$ cat src/rtl/spi_master.sv
// SPI bus initiator: one DATA_W-bit full-duplex word per start/done handshake.
// The SPI mode is fixed by CPOL/CPHA. scl is clk divided by 2*CLK_DIV.
// Ports:
//   clk, rstn        system clock, asynchronous active-low reset
//   start, tx_data   transfer request and word to send (taken in IDLE only)
//   busy, done       busy from the cycle after acceptance; done is a 1-cycle pulse
//   rx_data          last received word, updated together with done
//   ss, scl, mosi    registered bus outputs (ss active low)
//   miso             serial data in
module spi_master #(
  parameter int unsigned CPOL    = 1,
  parameter int unsigned CPHA    = 1,
  parameter int unsigned DATA_W  = 8,
  parameter int unsigned CLK_DIV = 2
) (
  input  logic              clk,
  input  logic              rstn,
  input  logic              start,
  input  logic [DATA_W-1:0] tx_data,
  output logic              busy,
  output logic              done,
  output logic [DATA_W-1:0] rx_data,
  output logic              ss,
  output logic              scl,
  output logic              mosi,
  input  logic              miso
);

  localparam int unsigned DIV_W  = $clog2(CLK_DIV + 1);
  localparam int unsigned EDGE_W = $clog2(2 * DATA_W + 1);
  localparam logic [DIV_W-1:0]  DIV_LAST  = DIV_W'(CLK_DIV - 1);
  localparam logic [EDGE_W-1:0] EDGE_LAST = EDGE_W'(2 * DATA_W);
  localparam logic [EDGE_W-1:0] EDGE_ONE  = EDGE_W'(1);
  localparam logic              IDLE_LVL  = 1'(CPOL);
  // Odd (leading) edges are sampling edges when CPHA=0.
  localparam logic              SAMPLE_ODD = (CPHA == 0);

  typedef enum logic [2:0] {
    S_IDLE,
    S_LEAD,
    S_XFER,
    S_TRAIL,
    S_GAP
  } state_t;

  state_t              state_q, state_d;
  logic [DIV_W-1:0]    div_q, div_d;
  logic [EDGE_W-1:0]   edge_q, edge_d;
  logic [DATA_W-1:0]   tx_q, tx_d;
  logic [DATA_W-1:0]   rx_sh_q, rx_sh_d;
  logic [DATA_W-1:0]   rx_q, rx_d;
  logic                ss_q, ss_d;
  logic                scl_q, scl_d;
  logic                mosi_q, mosi_d;
  logic                busy_q, busy_d;
  logic                done_q, done_d;

  logic                tick;
  logic                do_edge;
  logic [EDGE_W-1:0]   edge_num;
  logic                is_sample;
  logic                launch_ok;

  // State and datapath registers.
  always_ff @(posedge clk or negedge rstn) begin
    if (!rstn) begin
      state_q <= S_IDLE;
      div_q   <= '0;
      edge_q  <= '0;
      tx_q    <= '0;
      rx_sh_q <= '0;
      rx_q    <= '0;
      ss_q    <= 1'b1;
      scl_q   <= IDLE_LVL;
      mosi_q  <= 1'b0;
      busy_q  <= 1'b0;
      done_q  <= 1'b0;
    end else begin
      state_q <= state_d;
      div_q   <= div_d;
      edge_q  <= edge_d;
      tx_q    <= tx_d;
      rx_sh_q <= rx_sh_d;
      rx_q    <= rx_d;
      ss_q    <= ss_d;
      scl_q   <= scl_d;
      mosi_q  <= mosi_d;
      busy_q  <= busy_d;
      done_q  <= done_d;
    end
  end

  // Next-state, scl edge generation and shift logic.
  always_comb begin
    state_d   = state_q;
    div_d     = div_q + DIV_W'(1);
    edge_d    = edge_q;
    tx_d      = tx_q;
    rx_sh_d   = rx_sh_q;
    rx_d      = rx_q;
    ss_d      = ss_q;
    scl_d     = scl_q;
    mosi_d    = mosi_q;
    busy_d    = busy_q;
    done_d    = 1'b0;
    do_edge   = 1'b0;
    tick      = (div_q == DIV_LAST);
    edge_num  = edge_q + EDGE_ONE;
    is_sample = (edge_num[0] == SAMPLE_ODD);
    // CPHA=0 skips the final trailing edge; CPHA=1 skips the first leading
    // edge because the MSB is already on mosi from acceptance.
    launch_ok = (CPHA == 0) ? (edge_num != EDGE_LAST) : (edge_num != EDGE_ONE);

    case (state_q)
      S_IDLE: begin
        div_d = '0;
        if (start) begin
          state_d = S_LEAD;
          tx_d    = tx_data;
          rx_sh_d = '0;
          edge_d  = '0;
          ss_d    = 1'b0;
          busy_d  = 1'b1;
          mosi_d  = tx_data[DATA_W-1];
        end
      end
      S_LEAD: begin
        if (tick) begin
          div_d   = '0;
          do_edge = 1'b1;
          state_d = S_XFER;
        end
      end
      S_XFER: begin
        if (tick) begin
          div_d   = '0;
          do_edge = 1'b1;
          if (edge_num == EDGE_LAST) state_d = S_TRAIL;
        end
      end
      S_TRAIL: begin
        if (tick) begin
          div_d   = '0;
          state_d = S_GAP;
          ss_d    = 1'b1;
          done_d  = 1'b1;
          busy_d  = 1'b0;
          rx_d    = rx_sh_q;
          tx_d    = '0;
          mosi_d  = 1'b0;
        end
      end
      S_GAP: begin
        if (tick) begin
          div_d   = '0;
          state_d = S_IDLE;
        end
      end
      default: state_d = S_IDLE;
    endcase

    // An scl edge either captures miso or advances the tx word.
    if (do_edge) begin
      scl_d  = ~scl_q;
      edge_d = edge_num;
      if (is_sample) begin
        rx_sh_d = {rx_sh_q[DATA_W-2:0], miso};
      end else if (launch_ok) begin
        tx_d   = {tx_q[DATA_W-2:0], 1'b0};
        mosi_d = tx_q[DATA_W-2];
      end
    end
  end

  assign busy    = busy_q;
  assign done    = done_q;
  assign rx_data = rx_q;
  assign ss      = ss_q;
  assign scl     = scl_q;
  assign mosi    = mosi_q;

endmodule

$ cat config.mk
export PLATFORM = asap7
export DESIGN_NAME = spi_master
export DESIGN_NICKNAME = d
export VERILOG_FILES = /design/src/rtl/spi_master.sv
export SDC_FILE = /design/constraint.sdc
export NUM_CORES = 1
export LEC_CHECK = 0
export BUFFER_PORTS_ARGS = -buffer_cell BUFx2_ASAP7_75t_R
export CORE_MARGIN = 1
export CORE_UTILIZATION = 58
export CORNER = WC
export DETAILED_ROUTE_END_ITERATION = 10
export PLACE_DENSITY = 0.84
export SLEW_MARGIN = 20
export SYNTH_ARGS = -nofsm -noshare
export SYNTH_HDL_FRONTEND = slang
export SYNTH_SLANG_ARGS = --single-unit
$ cat constraint.sdc
# times in ps, capacitances in fF
create_clock -name clk -period 570 [get_ports clk]
set_clock_uncertainty 15 [all_clocks]
set_input_delay 28.5 -clock clk [delete_from_list [all_inputs] [get_ports clk]]
set_output_delay 28.5 -clock clk [all_outputs]
set_load 5 [all_outputs]
### Word-level counts from Yosys, hierarchy flattened

Cells that the tools add are included.

* bits in registers: 39
* input bits: 12
* output and inout bits: 13

* add/subtract/negate cells: 2
* equal/unequal tests: 13
* muxes and demuxes: 37
* bitwise gates (word level): 1
* reduce and logical (&&, ||, !) cells: 10

Operator list (count)
* 8-bit two-way mux: 9
* 3-bit two-way mux: 6
* 8-bit one-hot mux with 2 select lines: 1
* 5-bit two-way mux: 3
* 3-bit one-hot mux with 5 select lines: 1
* 1-bit two-way mux: 12
* 2-bit inequality test (second input constant): 6
* 3-bit by 2-bit equality test with 1-bit output (second input constant): 2
* 1-bit one-hot mux with 2 select lines: 3
* 6-bit AND reduction: 1
* 2-bit nonzero test: 3
* 5-bit by 1-bit adder with 5-bit output (second input constant): 1
* 5-bit equality test (second input constant): 1
* 5-bit by 1-bit inequality test with 1-bit output (second input constant): 1
* 2-bit one-hot mux with 2 select lines: 1
* 2-bit AND reduction: 2
* 4-bit OR reduction: 1
* 3-bit by 1-bit equality test with 1-bit output (second input constant): 1
* 3-bit equality test (second input constant): 1
* 3-bit zero test: 1
* 3-bit AND reduction: 1
* 2-bit by 1-bit adder with 2-bit output (second input constant): 1
* 2-bit by 1-bit equality test with 1-bit output (second input constant): 1
* 2-bit two-way mux: 1
* other kinds (2): 2

### Depth between registers and ports, before layout

Gate-level depths: netlist of the first run.

* depth in word-level cells: 6
* mapped depth: 7

### Least setup slack after synthesis of the first run

Ideal clock, no wire load.

* path kind: register to register
* start: reg state_q[1]
* end: reg rx_sh_q[1]
* setup time: 35.7 ps
* data arrival time: 365.7 ps
* data required time: 519.3 ps
* slack: 153.6 ps
* stages on the path, launching flop included: 8
* clock period less this slack: 416.4 ps
* cells stage by stage: DFFASRHQNx1 BUFx12f XNOR2x1 OR4x1 BUFx6f BUFx12f OR3x1 NAND2x2

* longest elaborated chain between the ends: 4
* elaborated cells between the ends (all ways): 8
* classes of those cells: 2 x eq/ne; 4 x mux; 2 x reduce/logical

Ends and longest elaborated chain
* from (decl): line 46 `state_t state_q, state_d;`
* from (signal assigned): line 79 `state_q <= state_d;`
* 3-bit by 2-bit equality test with 1-bit output, or another cell as far along: line 114 `case (state_q)`
* 2-bit OR reduction (no source line) or 8-bit two-way mux (tied branches)
* 1-bit two-way mux or 8-bit two-way mux (tied branches)
* 8-bit two-way mux *: line 163 `if (do_edge) begin`
* net rx_sh_d[1]: line 50 `logic [DATA_W-1:0] rx_sh_q, rx_sh_d;`
* to (signal assigned): line 83 `rx_sh_q <= rx_sh_d;`
* to (decl): line 50

Mark *: on every way through the listed nets, which the timed path passes. The rest lies on a longest branch.
A chain may end at the register's enable or synchronous reset.

### Worst setup path in the final report of the first run

* start: reg div_q[0]
* end: reg rx_q[0] (netlist: rx_data[0])

* longest elaborated chain between the ends: 2

Ends and longest elaborated chain
* from (decl): line 47 `logic [DIV_W-1:0] div_q, div_d;`
* from (signal assigned): line 80 `div_q <= div_d;`
* 2-bit by 1-bit equality test with 1-bit output: line 107 `tick = (div_q == DIV_LAST);`
* 2-bit AND reduction (no source line)
* to (signal assigned): line 84 `rx_q <= rx_d;`
* to (decl): line 51 `logic [DATA_W-1:0] rx_q, rx_d;`

Every way passes these cells.

==> metrics.txt, run 1 <==
outcome=finished, final reports clean; capture point of the worst path=rx_data[0]$_DFFE_PN0P_; Min Clock Period, post-route=465 ps; pwr dens=9490 mW/mm²; worst hold path class=in -> async; Diodes inserted=0; Worst setup EP type=flop; Fillers=255; via count of the first global-routing pass=1763; Worst Path Required=609 ps; pin count of the biggest net entering global routing=28; static leakage power=0.312 µW; number of nets with antenna violations after routing=0; width of the chip=9.15 µm; Sink Count=38; beginning of the worst register-to-register path=div_q[0]$_DFF_PN0_; most repeated cell in the gate-level netlist after synthesis=DFFASRHQNx1_ASAP7_75t_R; DRC violation total after the first TritonRoute iteration=39; summed instance area of the synthesized netlist=29.7 µm²; synthesis-to-layout area growth=17.8%; critical path arrival=503 ps; path depth of the worst reg2reg path=5; Final Non-Filler Cells=320; highest cell delay on the worst timing path=126 ps; cell total after placement=296; die span in y=9.15 µm; actual slew at the worst max-slew pin=170 ps; vias=1969; max-slew headroom at the worst pin=46.9%; FF+latch count, synth=38; FMAX=2.15 GHz; DRC violations left=0; series of cell instances along the critical path=INVx3 > NAND2x1 > OR4x2 > INVx2 > OA21x2; post-route setup TNS=0 ps; number of standard-cell rows in the floorplan=26; # IOs=25; Std-Cell Core Area=49.7 µm²; post-synthesis sequential area ratio=48.6%; DP HPWL=322 µm; clock transition at the registers of the reported paths=60 ps; Synthesis Warnings=1; max-slew violations=0; final hold vios=0; fraction of the cycle the final worst path needs=81.5%; GP Congestion=0.506; CTS Root Cell=BUFx2_ASAP7_75t_R; synthesized area divided by synthesized cell count=0.155 µm²; max-cap check violation count=0; initial standard-cell utilization of the core=59.7%; H-tree Lvls=2; CTS tree=done; drt total wl=467 µm; post-synthesis cell count=192; clk buf depth=2; DR vias/cell=6.15; Critical Setup Path Class=reg -> reg; Post CTS Setup Buffer Count=0; first-pass GRT wire length=789 µm; clock buffer count from CTS=5; setup repair after global routing missed its margin=no; number of port buffers=24; setup slack of the most critical reg-to-reg path=105 ps; latest clock arrival within the worst-skew pair=80 ps; number of nets in the finished design=279; CP max FO=27; cell taking the most area after synthesis=DFFASRHQNx1_ASAP7_75t_R; top cells by instance count after synthesis=38 x DFFASRHQNx1_ASAP7_75t_R, 24 x OR3x1_ASAP7_75t_R, 21 x INVx1_ASAP7_75t_R; number of different library cells in the post-synthesis netlist=38; share of the synthesized area in the top cell type=48.6%; share of final-layout standard cells stronger than drive strength 1=35.1%; routed wirelength normalized by instance count=1.46 µm; Total Die Area=83.8 µm²; Critical Path Start Type=flop; Critical path origin=div_q[0]$_DFF_PN0_; library cell contributing the largest single delay on the critical path=DFFASRHQNx1_ASAP7_75t_R; Tot GR Track Use=7.14%; Async SR Flop Fraction=100%; leading register cell type out of synthesis=DFFASRHQNx1_ASAP7_75t_R; Pre-antenna DRT Iters=2; global-route congestion overflow total=0; biggest area contributors in the synthesized netlist=DFFASRHQNx1_ASAP7_75t_R 49%, OR3x1_ASAP7_75t_R 7.1%, OA21x2_ASAP7_75t_R 6.2%; final setup violation count=0; utilization of the core after routing=70.4%; Reg-to-Reg End=rx_data[0]$_DFFE_PN0P_; worst hold-check slack=7.98 ps; total chip power=332 µW; Max rail drop VDD=0.00216 V
-- sequential cells by signal, indices dropped and copies added (netlist names) --
register	cells
done	1
rx_sh_q	8
rx_data	8
mosi	1
state_q	3
ss	1
busy	1
edge_q	5
tx_q	7
div_q	2
scl	1
-- critical path: cells and delay by family, from the launching register on --
| family | cells | cell delay [ps] |
|---|---|---|
| DFF | 1 | 126 |
| buffers and inverters | 2 | 110 |
| AOI/OAI and AO/OA | 1 | 61 |
| and+or+nand+nor | 2 | 117 |
-- cells in the final DEF, fill, tap and decap left out, types with 2 or more instances in the layout --
| cell type | Yosys | layout |
|---|---|---|
| BUFx2_ASAP7_75t_R | 4 | 51 |
| DFFASRHQNx1_ASAP7_75t_R | 38 | 38 |
| TIEHIx1_ASAP7_75t_R | 1 | 38 |
| OR3x1_ASAP7_75t_R | 24 | 24 |
| INVx1_ASAP7_75t_R | 21 | 21 |
| NAND2x1_ASAP7_75t_R | 20 | 20 |
| OA21x2_ASAP7_75t_R | 18 | 18 |
| AOI22x1_ASAP7_75t_R | 7 | 7 |
| NAND2x2_ASAP7_75t_R | 7 | 7 |
| AO21x1_ASAP7_75t_R | 6 | 6 |
| OAI21x1_ASAP7_75t_R | 4 | 4 |
| INVx3_ASAP7_75t_R | 1 | 3 |
| AND3x1_ASAP7_75t_R | 3 | 3 |
| AND2x2_ASAP7_75t_R | 3 | 3 |
| AO32x1_ASAP7_75t_R | 3 | 3 |
| OR4x1_ASAP7_75t_R | 2 | 2 |
| AND4x1_ASAP7_75t_R | 2 | 2 |
-- cell families (layout without fill, tap and decap cells) --
kind of cell              count (synthesis)  after routing  share of synthesized area, %
and+or+nand+nor                          70             70                          23.8
AOI/OAI and AO/OA                        42             42                          16.2
DFF                                      38             38                          48.6
buffers and inverters                    38             77                          9.63
xor gates and xnor gates                  3              3                          1.67
other                                     1             38                         0.147
-- layout make-up --
cell class              count  area [µm²]  area share (%)
clock inverters             3       0.248           0.709
flip-flops and latches     38        14.4            41.2
inverters                  23        1.05            3.00
well taps                  52        1.52            4.34
multi-input cells         115        12.4            35.4
repair buffers             46        3.35            9.59
tie cells                  38        1.66            4.75
clock buffers               5       0.365            1.04
-- worst min path at each step --
stage	from	to	cells past startpoint
3_5_place_dp	rstn	rx_data[3]$_DFFE_PN0P_	1
2_1_floorplan	rstn	scl$_DFFE_PN1P_	0
4_1_cts	rstn	rx_sh_q[1]$_DFF_PN0_	4
6_report	rstn	rx_sh_q[1]$_DFF_PN0_	4
5_1_grt	miso	rx_sh_q[0]$_DFF_PN0_	4
3_3_place_gp	rstn	done$_DFF_PN0_	1
-- through the flow --
step,setup slack [ps],instance area (µm²)
2_1_floorplan,154,31.3
3_3_place_gp,119,33.2
3_5_place_dp,118,33.2
4_1_cts,109,35.0
5_1_grt,91.3,35.0
6_report,105,35.0
-- where the power goes --
part / leakage [µW] / total (µW) / switching (µW) / internal, µW
sequential: 0.0835 / 118 / 19.8 / 97.8
combinational: 0.220 / 183 / 101 / 81.9
clock: 0.00860 / 31.0 / 21.7 / 9.28
-- repair_timing --
action / CTS / global route
hold buffers: 16 / 0
resized for setup: 0 / 0
endpoints found under the hold margin: 33 / 0
-- per-layer routing --
layer / vias to the layer above / routed length (µm) / GRT usage [%]
M3: 120 / 235 / 13.6
M1: 750 / - / -
M5: 0 / 14 / 2.20
M7: - / 0 / 0
M4: 23 / 42 / 2.06
M6: 0 / 0 / 0
M2: 1076 / 174 / 17.1
(Power assumes the default switching activity.)
==> inputs of run 2 (changes only) <==
--- a/config.mk
+++ b/config.mk
@@ -7,10 +7,10 @@
 export LEC_CHECK = 0
 export BUFFER_PORTS_ARGS = -buffer_cell BUFx2_ASAP7_75t_R
 export CORE_MARGIN = 1
-export CORE_UTILIZATION = 58
+export CORE_UTILIZATION = 53
 export CORNER = WC
 export DETAILED_ROUTE_END_ITERATION = 10
-export PLACE_DENSITY = 0.84
+export PLACE_DENSITY = 0.81
 export SLEW_MARGIN = 20
 export SYNTH_ARGS = -nofsm -noshare
 export SYNTH_HDL_FRONTEND = slang
==> constraint.sdc (replaced) <==
# times in ps, capacitances in fF
create_clock -name clk -period 400 [get_ports clk]
set_clock_uncertainty 15 [all_clocks]
set_input_delay 20 -clock clk [delete_from_list [all_inputs] [get_ports clk]]
set_output_delay 20 -clock clk [all_outputs]
set_load 5 [all_outputs]
==> run 2 against run 1 <==
Effect of this change: global-route usage barely moved; power rose by 53%; worst hold slack got worse by 2.1 ps; critical path type unchanged; critical endpoint is now rx_sh_q[7]$_DFF_PN0_; largest cell class unchanged.
==> metrics.txt, run 2 (synthesis results as in run 1) <==
number of nets in the finished design=297; # IOs=25; Worst Path Required=437 ps; worst hold path class=in -> reg; final setup violation count=0; routed wirelength normalized by instance count=1.43 µm; Max rail drop VDD=0.00364 V; multi-input gate area in the final layout=12.4 µm²; Tot GR Track Use=7.14%; fraction of the cycle the final worst path needs=98.6%; Fillers=277; Critical Setup Path Class=reg -> reg; final design instance area without fill=36.9 µm²; max-slew headroom at the worst pin=51.0%; drt total wl=485 µm; CTS Root Cell=BUFx2_ASAP7_75t_R; number of port buffers=24; total chip power=509 µW; GR Util M4=2.48%; most common cell after layout, fill and taps aside=BUFx2_ASAP7_75t_R; CP max FO=9; global-route congestion overflow total=0; Sink Count=38; latest clock arrival within the worst-skew pair=79 ps; clock buffer count from CTS=5; die span in y=9.48 µm; M4 WL=52 µm; DR vias/cell=6.00; max-cap check violation count=0; DP HPWL=350 µm; share of final-layout standard cells stronger than drive strength 1=39.2%; DRC violations left=0; Sequential cell area=14.4 µm²; static leakage power=0.353 µW; synthesis-to-layout area growth=24.2%; FMAX=2.53 GHz; via count of the first global-routing pass=1905; max-slew violations=0; initial standard-cell utilization of the core=54.6%; layer with the highest usage=M2; final hold vios=0; Reg-to-Reg End=rx_sh_q[7]$_DFF_PN0_; GP Congestion=0.513; Critical path origin=state_q[0]$_DFFE_PN0P_; dpl ws=4.26 ps; CTS tree=done; Placement Cell Area=34.2 µm²; actual slew at the worst max-slew pin=157 ps; Pre-antenna DRT Iters=4; pin count of the biggest net entering global routing=23; clk buf depth=2; capture point of the worst path=rx_sh_q[7]$_DFF_PN0_; Diodes inserted=0; Std-Cell Core Area=54.3 µm²; DRC violation total after the first TritonRoute iteration=33; clock transition at the registers of the reported paths=55 ps; cell total after placement=309; M2 track utilization from global routing=14.9%; Total Die Area=89.9 µm²; path depth of the worst reg2reg path=5; Detail Route M3 WL=244 µm; width of the chip=9.48 µm; setup repair after global routing missed its margin=no; fin worst setup slack=5.45 ps; number of nets with antenna violations after routing=0; number of standard-cell rows in the floorplan=27; pwr dens=13800 mW/mm²; outcome=finished, final reports clean; Worst setup EP type=flop; H-tree Lvls=2; critical path arrival=432 ps; first-pass GRT wire length=809 µm; Min Clock Period, post-route=395 ps; Final Non-Filler Cells=340; beginning of the worst register-to-register path=state_q[0]$_DFFE_PN0P_; vias=2039; most used cells in the layout excluding fill and tap cells=61 x BUFx2_ASAP7_75t_R, 38 x DFFASRHQNx1_ASAP7_75t_R, 38 x TIEHIx1_ASAP7_75t_R; M2 wire length=167 µm; setup slack of the most critical reg-to-reg path=5 ps; M3 layer usage reported by global route=14.8%; Critical Path Start Type=flop
run 2: cell count changes in the layout (fill, tap and decap cells not counted):
cell                before  now
BUFx2_ASAP7_75t_R       51   61
INVx5_ASAP7_75t_R        1    0
BUFx3_ASAP7_75t_R        0    5
INVx3_ASAP7_75t_R        3    2
BUFx10_ASAP7_75t_R       0    2
BUFx6f_ASAP7_75t_R       0    3
run 2: worst min path at each step:
stage | from | to | slack, ps | depth (start not counted)
final | tx_data[3] | tx_q[3]$_DFF_PN0_ | 6 | 5
after floorplan | rstn | scl$_DFFE_PN1P_ | -38 | 0
after global placement | rstn | done$_DFF_PN0_ | 39 | 1
after detailed placement | rstn | done$_DFF_PN0_ | 39 | 1
after global routing | tx_data[6] | tx_q[6]$_DFF_PN0_ | 0.7 | 5
after CTS | tx_data[3] | tx_q[3]$_DFF_PN0_ | 3 | 5
run 2: per-stage QoR:
step,setup TNS (ps),utilization [%],hold WS (ps)
2_1_floorplan,-34.4,-,-37.8
3_3_place_gp,0,63.0,39.1
3_5_place_dp,0,63.0,38.7
4_1_cts,0,67.2,2.51
5_1_grt,0,67.8,0.694
6_report,0,67.8,5.87
run 2: cell type report:
cell class	instances	area share, %
inverters	23	2.85
tie cells	38	4.51
clock buffers	7	2.10
multi-input cells	115	33.5
clock inverters	1	0.198
repair buffers	64	13.4
flip-flops and latches	38	39.1
well taps	54	4.27
run 2: power by group:
group          internal (µW)  leakage [µW]  switching [µW]
Sequential               139        0.0835            29.2
Clock                   27.3        0.0143            29.4
Combinational            137         0.255             147
Total                    303         0.353             206
run 2: worst max-delay path, stage by stage (launching register included):
cell and delay, ps:
DFFASRHQNx1_ASAP7_75t_R 125, BUFx6f_ASAP7_75t_R 42, XOR2x2_ASAP7_75t_R 45, AND5x2_ASAP7_75t_R 62, OR3x1_ASAP7_75t_R 58, NAND2x2_ASAP7_75t_R 21
run 2: timing repair:
| action | CTS | global route |
|---|---|---|
| endpoints found under the setup margin | 5 | 17 |
| endpoints found under the hold margin | 33 | 1 |
| setup buffers | 1 | 3 |
| hold buffers | 18 | 1 |
| resized for setup | 0 | 3 |
| cloned | 0 | 0 |
| pin swaps | 0 | 0 |
run 2: routing by layer:
layer,vias to the layer above,part of all wire [%]
M7,-,0
M3,105,50
M5,0,4.1
M2,1126,34
M6,0,0
M4,21,11
M1,787,-
==> inputs of run 3 (changes only) <==
--- a/config.mk
+++ b/config.mk
@@ -5,12 +5,13 @@
 export SDC_FILE = /design/constraint.sdc
 export NUM_CORES = 1
 export LEC_CHECK = 0
+export ABC_AREA = 1
 export BUFFER_PORTS_ARGS = -buffer_cell BUFx2_ASAP7_75t_R
 export CORE_MARGIN = 1
 export CORE_UTILIZATION = 53
 export CORNER = WC
 export DETAILED_ROUTE_END_ITERATION = 10
-export PLACE_DENSITY = 0.81
+export PLACE_DENSITY = 0.8
 export SLEW_MARGIN = 20
 export SYNTH_ARGS = -nofsm -noshare
 export SYNTH_HDL_FRONTEND = slang
==> run 3 against run 2 <==
Effect of this change: clock power shrank 2%; count of clock-buffer cells in the layout is the same; synthesized cell count grew 16%; maximum frequency shrank 0.83%; combinational power shrank 6%; largest cell class unchanged; sequential cell count is the same; via count grew 4.9%; first-iteration DRC count shrank 6.1%; register-to-register slack lost 3 ps; worst setup slack lost 3.3 ps; utilization grew 1.0 points.
==> metrics.txt, run 3 <==
outcome=finished, final reports clean; drt total wl=530 µm; final hold vios=0; CP max FO=8; max-cap check violation count=0; Net Sw Power=210 µW; Placement Cell Area=36.6 µm²; pin count of the biggest net entering global routing=24; part of the power in the clock network=12.3%; # IOs=25; Fillers=295; Critical path origin=edge_q[1]$_DFFE_PN0P_; beginning of the worst register-to-register path=edge_q[1]$_DFFE_PN0P_; CTS Root Cell=BUFx2_ASAP7_75t_R; latest clock arrival within the worst-skew pair=82 ps; final design instance area without fill=39.7 µm²; Sequential cell area=14.4 µm²; Async SR Flop Fraction=100%; post-synthesis cell count=223; most repeated cell in the gate-level netlist after synthesis=INVx1_ASAP7_75t_R; Synthesis Warnings=1; multi-input gate area in the final layout=14.1 µm²; highest cell delay on the worst timing path=102 ps; final setup violation count=0; clk buf depth=2; max-slew violations=0; relative contribution of sequential cells to total power=28.8%; library cell contributing the largest single delay on the critical path=DFFASRHQNx1_ASAP7_75t_R; via count of the first global-routing pass=2038; share of final-layout standard cells stronger than drive strength 1=26.6%; pwr dens=11400 mW/mm²; switching share of total power=46.4%; number of different library cells in the post-synthesis netlist=24; Pre-antenna DRT Iters=2; setup repair after global routing missed its margin=yes; share of the synthesized area in the top cell type=46.5%; Max rail drop VDD=0.00337 V; max-slew headroom at the worst pin=47.5%; setup slack of the most critical reg-to-reg path=2 ps; Worst setup EP type=flop; Critical Setup Path Class=reg -> reg; GP Congestion=0.507; Tot GR Track Use=7.55%; worst hold path class=in -> reg; number of port buffers=24; Reg-to-Reg End=tx_q[5]$_DFF_PN0_; fraction of the cycle the final worst path needs=99.5%; critical path arrival=436 ps; cell taking the most area after synthesis=DFFASRHQNx1_ASAP7_75t_R; Min Clock Period, post-route=398 ps; CTS tree=done; leading register cell type out of synthesis=DFFASRHQNx1_ASAP7_75t_R; DR vias/cell=5.64; Sink Count=38; global-route congestion overflow total=0; first-pass GRT wire length=872 µm; initial standard-cell utilization of the core=53.8%; vias=2138; actual slew at the worst max-slew pin=168 ps; Critical Path Start Type=flop; post-synthesis sequential area ratio=46.5%; die span in y=9.65 µm; path depth of the worst reg2reg path=8; utilization of the core after routing=68.9%; H-tree Lvls=2; synthesis-to-layout area growth=27.9%; clock transition at the registers of the reported paths=55 ps; FF+latch count, synth=38; static leakage power=0.386 µW; width of the chip=9.65 µm; top cells by instance count after synthesis=40 x INVx1_ASAP7_75t_R, 38 x DFFASRHQNx1_ASAP7_75t_R, 35 x NAND2x1_ASAP7_75t_R; capture point of the worst path=tx_q[5]$_DFF_PN0_; DRC violation total after the first TritonRoute iteration=31; number of nets in the finished design=334; Diodes inserted=0; summed instance area of the synthesized netlist=31.0 µm²; most used cells in the layout excluding fill and tap cells=56 x BUFx2_ASAP7_75t_R, 38 x DFFASRHQNx1_ASAP7_75t_R, 38 x TIEHIx1_ASAP7_75t_R; FMAX=2.51 GHz; DRC violations left=0; number of standard-cell rows in the floorplan=28; biggest area contributors in the synthesized netlist=DFFASRHQNx1_ASAP7_75t_R 46%, NAND2x1_ASAP7_75t_R 9.9%, NOR2x1_ASAP7_75t_R 9.6%; most common cell after layout, fill and taps aside=BUFx2_ASAP7_75t_R; Total Die Area=93.1 µm²; fraction of power consumed by combinational cells=58.9%; series of cell instances along the critical path=BUFx6f > NOR3x2 > XOR2x1 > NOR2x1 > AOI21x1 > BUFx6f > NAND2x1 > NAND2x1; Std-Cell Core Area=57.6 µm²; number of nets with antenna violations after routing=0; DP HPWL=380 µm; Worst Path Required=438 ps; Internal Dissipation=242 µW; synthesized area divided by synthesized cell count=0.139 µm²; routed wirelength normalized by instance count=1.40 µm; clock buffer count from CTS=5
run 3: worst max-delay path, delay by kind of cell (launching register included):
family                 cells  cell delay [ps]
AO/OA/AOI/OAI              1               24
XOR/XNOR                   1               48
buffers and inverters      2               77
flip-flops                 1              102
AND/OR/NAND/NOR            4              100
run 3: final cells by class:
type	instances	area share, %
Multi-Input combinational cell	136	35.6
Clock buffer	7	1.88
Sequential cell	38	36.3
Timing Repair Buffer	61	12.8
Tie cell	38	4.19
Clock inverter	1	0.221
Tap cell	56	4.12
Inverter	42	4.93
run 3: how the worst min path moves through the flow:
stage	start	to	slack (ps)	cells after the start
2_1_floorplan	rstn	scl$_DFFE_PN1P_	-38	0
3_3_place_gp	tx_data[0]	tx_q[0]$_DFF_PN0_	41	3
3_5_place_dp	tx_data[0]	tx_q[0]$_DFF_PN0_	42	3
4_1_cts	tx_data[3]	tx_q[3]$_DFF_PN0_	4	6
5_1_grt	tx_data[3]	tx_q[3]$_DFF_PN0_	2	6
6_report	tx_data[2]	tx_q[2]$_DFF_PN0_	5	6
run 3: power groups by stage:
stage | registers, µW | logic (µW) | clock network [µW]
CTS | 130 | 258 | 56.2
global placement | 131 | 241 | 0
detailed placement | 131 | 244 | 0
floorplan | 128 | 205 | 0
global route | 132 | 279 | 58.5
finish | 130 | 266 | 55.5
run 3: cells by family after synthesis:
family / share of synthesized area [%]
DFF: 46.5
other: 0.141
AOI/OAI and AO/OA: 16.9
and+or+nand+nor: 26.0
buffers and inverters: 8.84
xor gates and xnor gates: 1.65
run 3: through the flow:
stage,setup TNS [ps],instances,power (µW),setup WS [ps],hold slack (ps)
4_1_cts,-1.79,377,445,-1.54,4.03
3_5_place_dp,-33.1,348,375,-6.75,42.1
2_1_floorplan,0,260,333,1.07,-37.8
3_3_place_gp,0,348,372,3.75,41.2
6_report,0,379,452,2.14,4.69
5_1_grt,-64.3,379,469,-9.58,2.30
run 3: timing repair:
action | CTS | global route
setup endpoints to repair | 8 | 21
pin swaps | 6 | 6
gates resized for setup | 6 | 7
setup buffers | 4 | 1
hold buffers | 17 | 0
cloned | 0 | 1
endpoints found under the hold margin | 33 | 0
run 3: routing by layer:
| layer | share of wire, % | up-vias | wire (µm) | GRT usage [%] |
|---|---|---|---|---|
| M1 | - | 838 | - | - |
| M2 | 36 | 1181 | 190 | 15.9 |
| M3 | 52 | 100 | 276 | 16.0 |
| M4 | 8.1 | 19 | 43 | 2.59 |
| M5 | 3.6 | 0 | 19 | 2.32 |
| M6 | 0 | 0 | 0 | 0 |
| M7 | 0 | - | 0 | 0 |
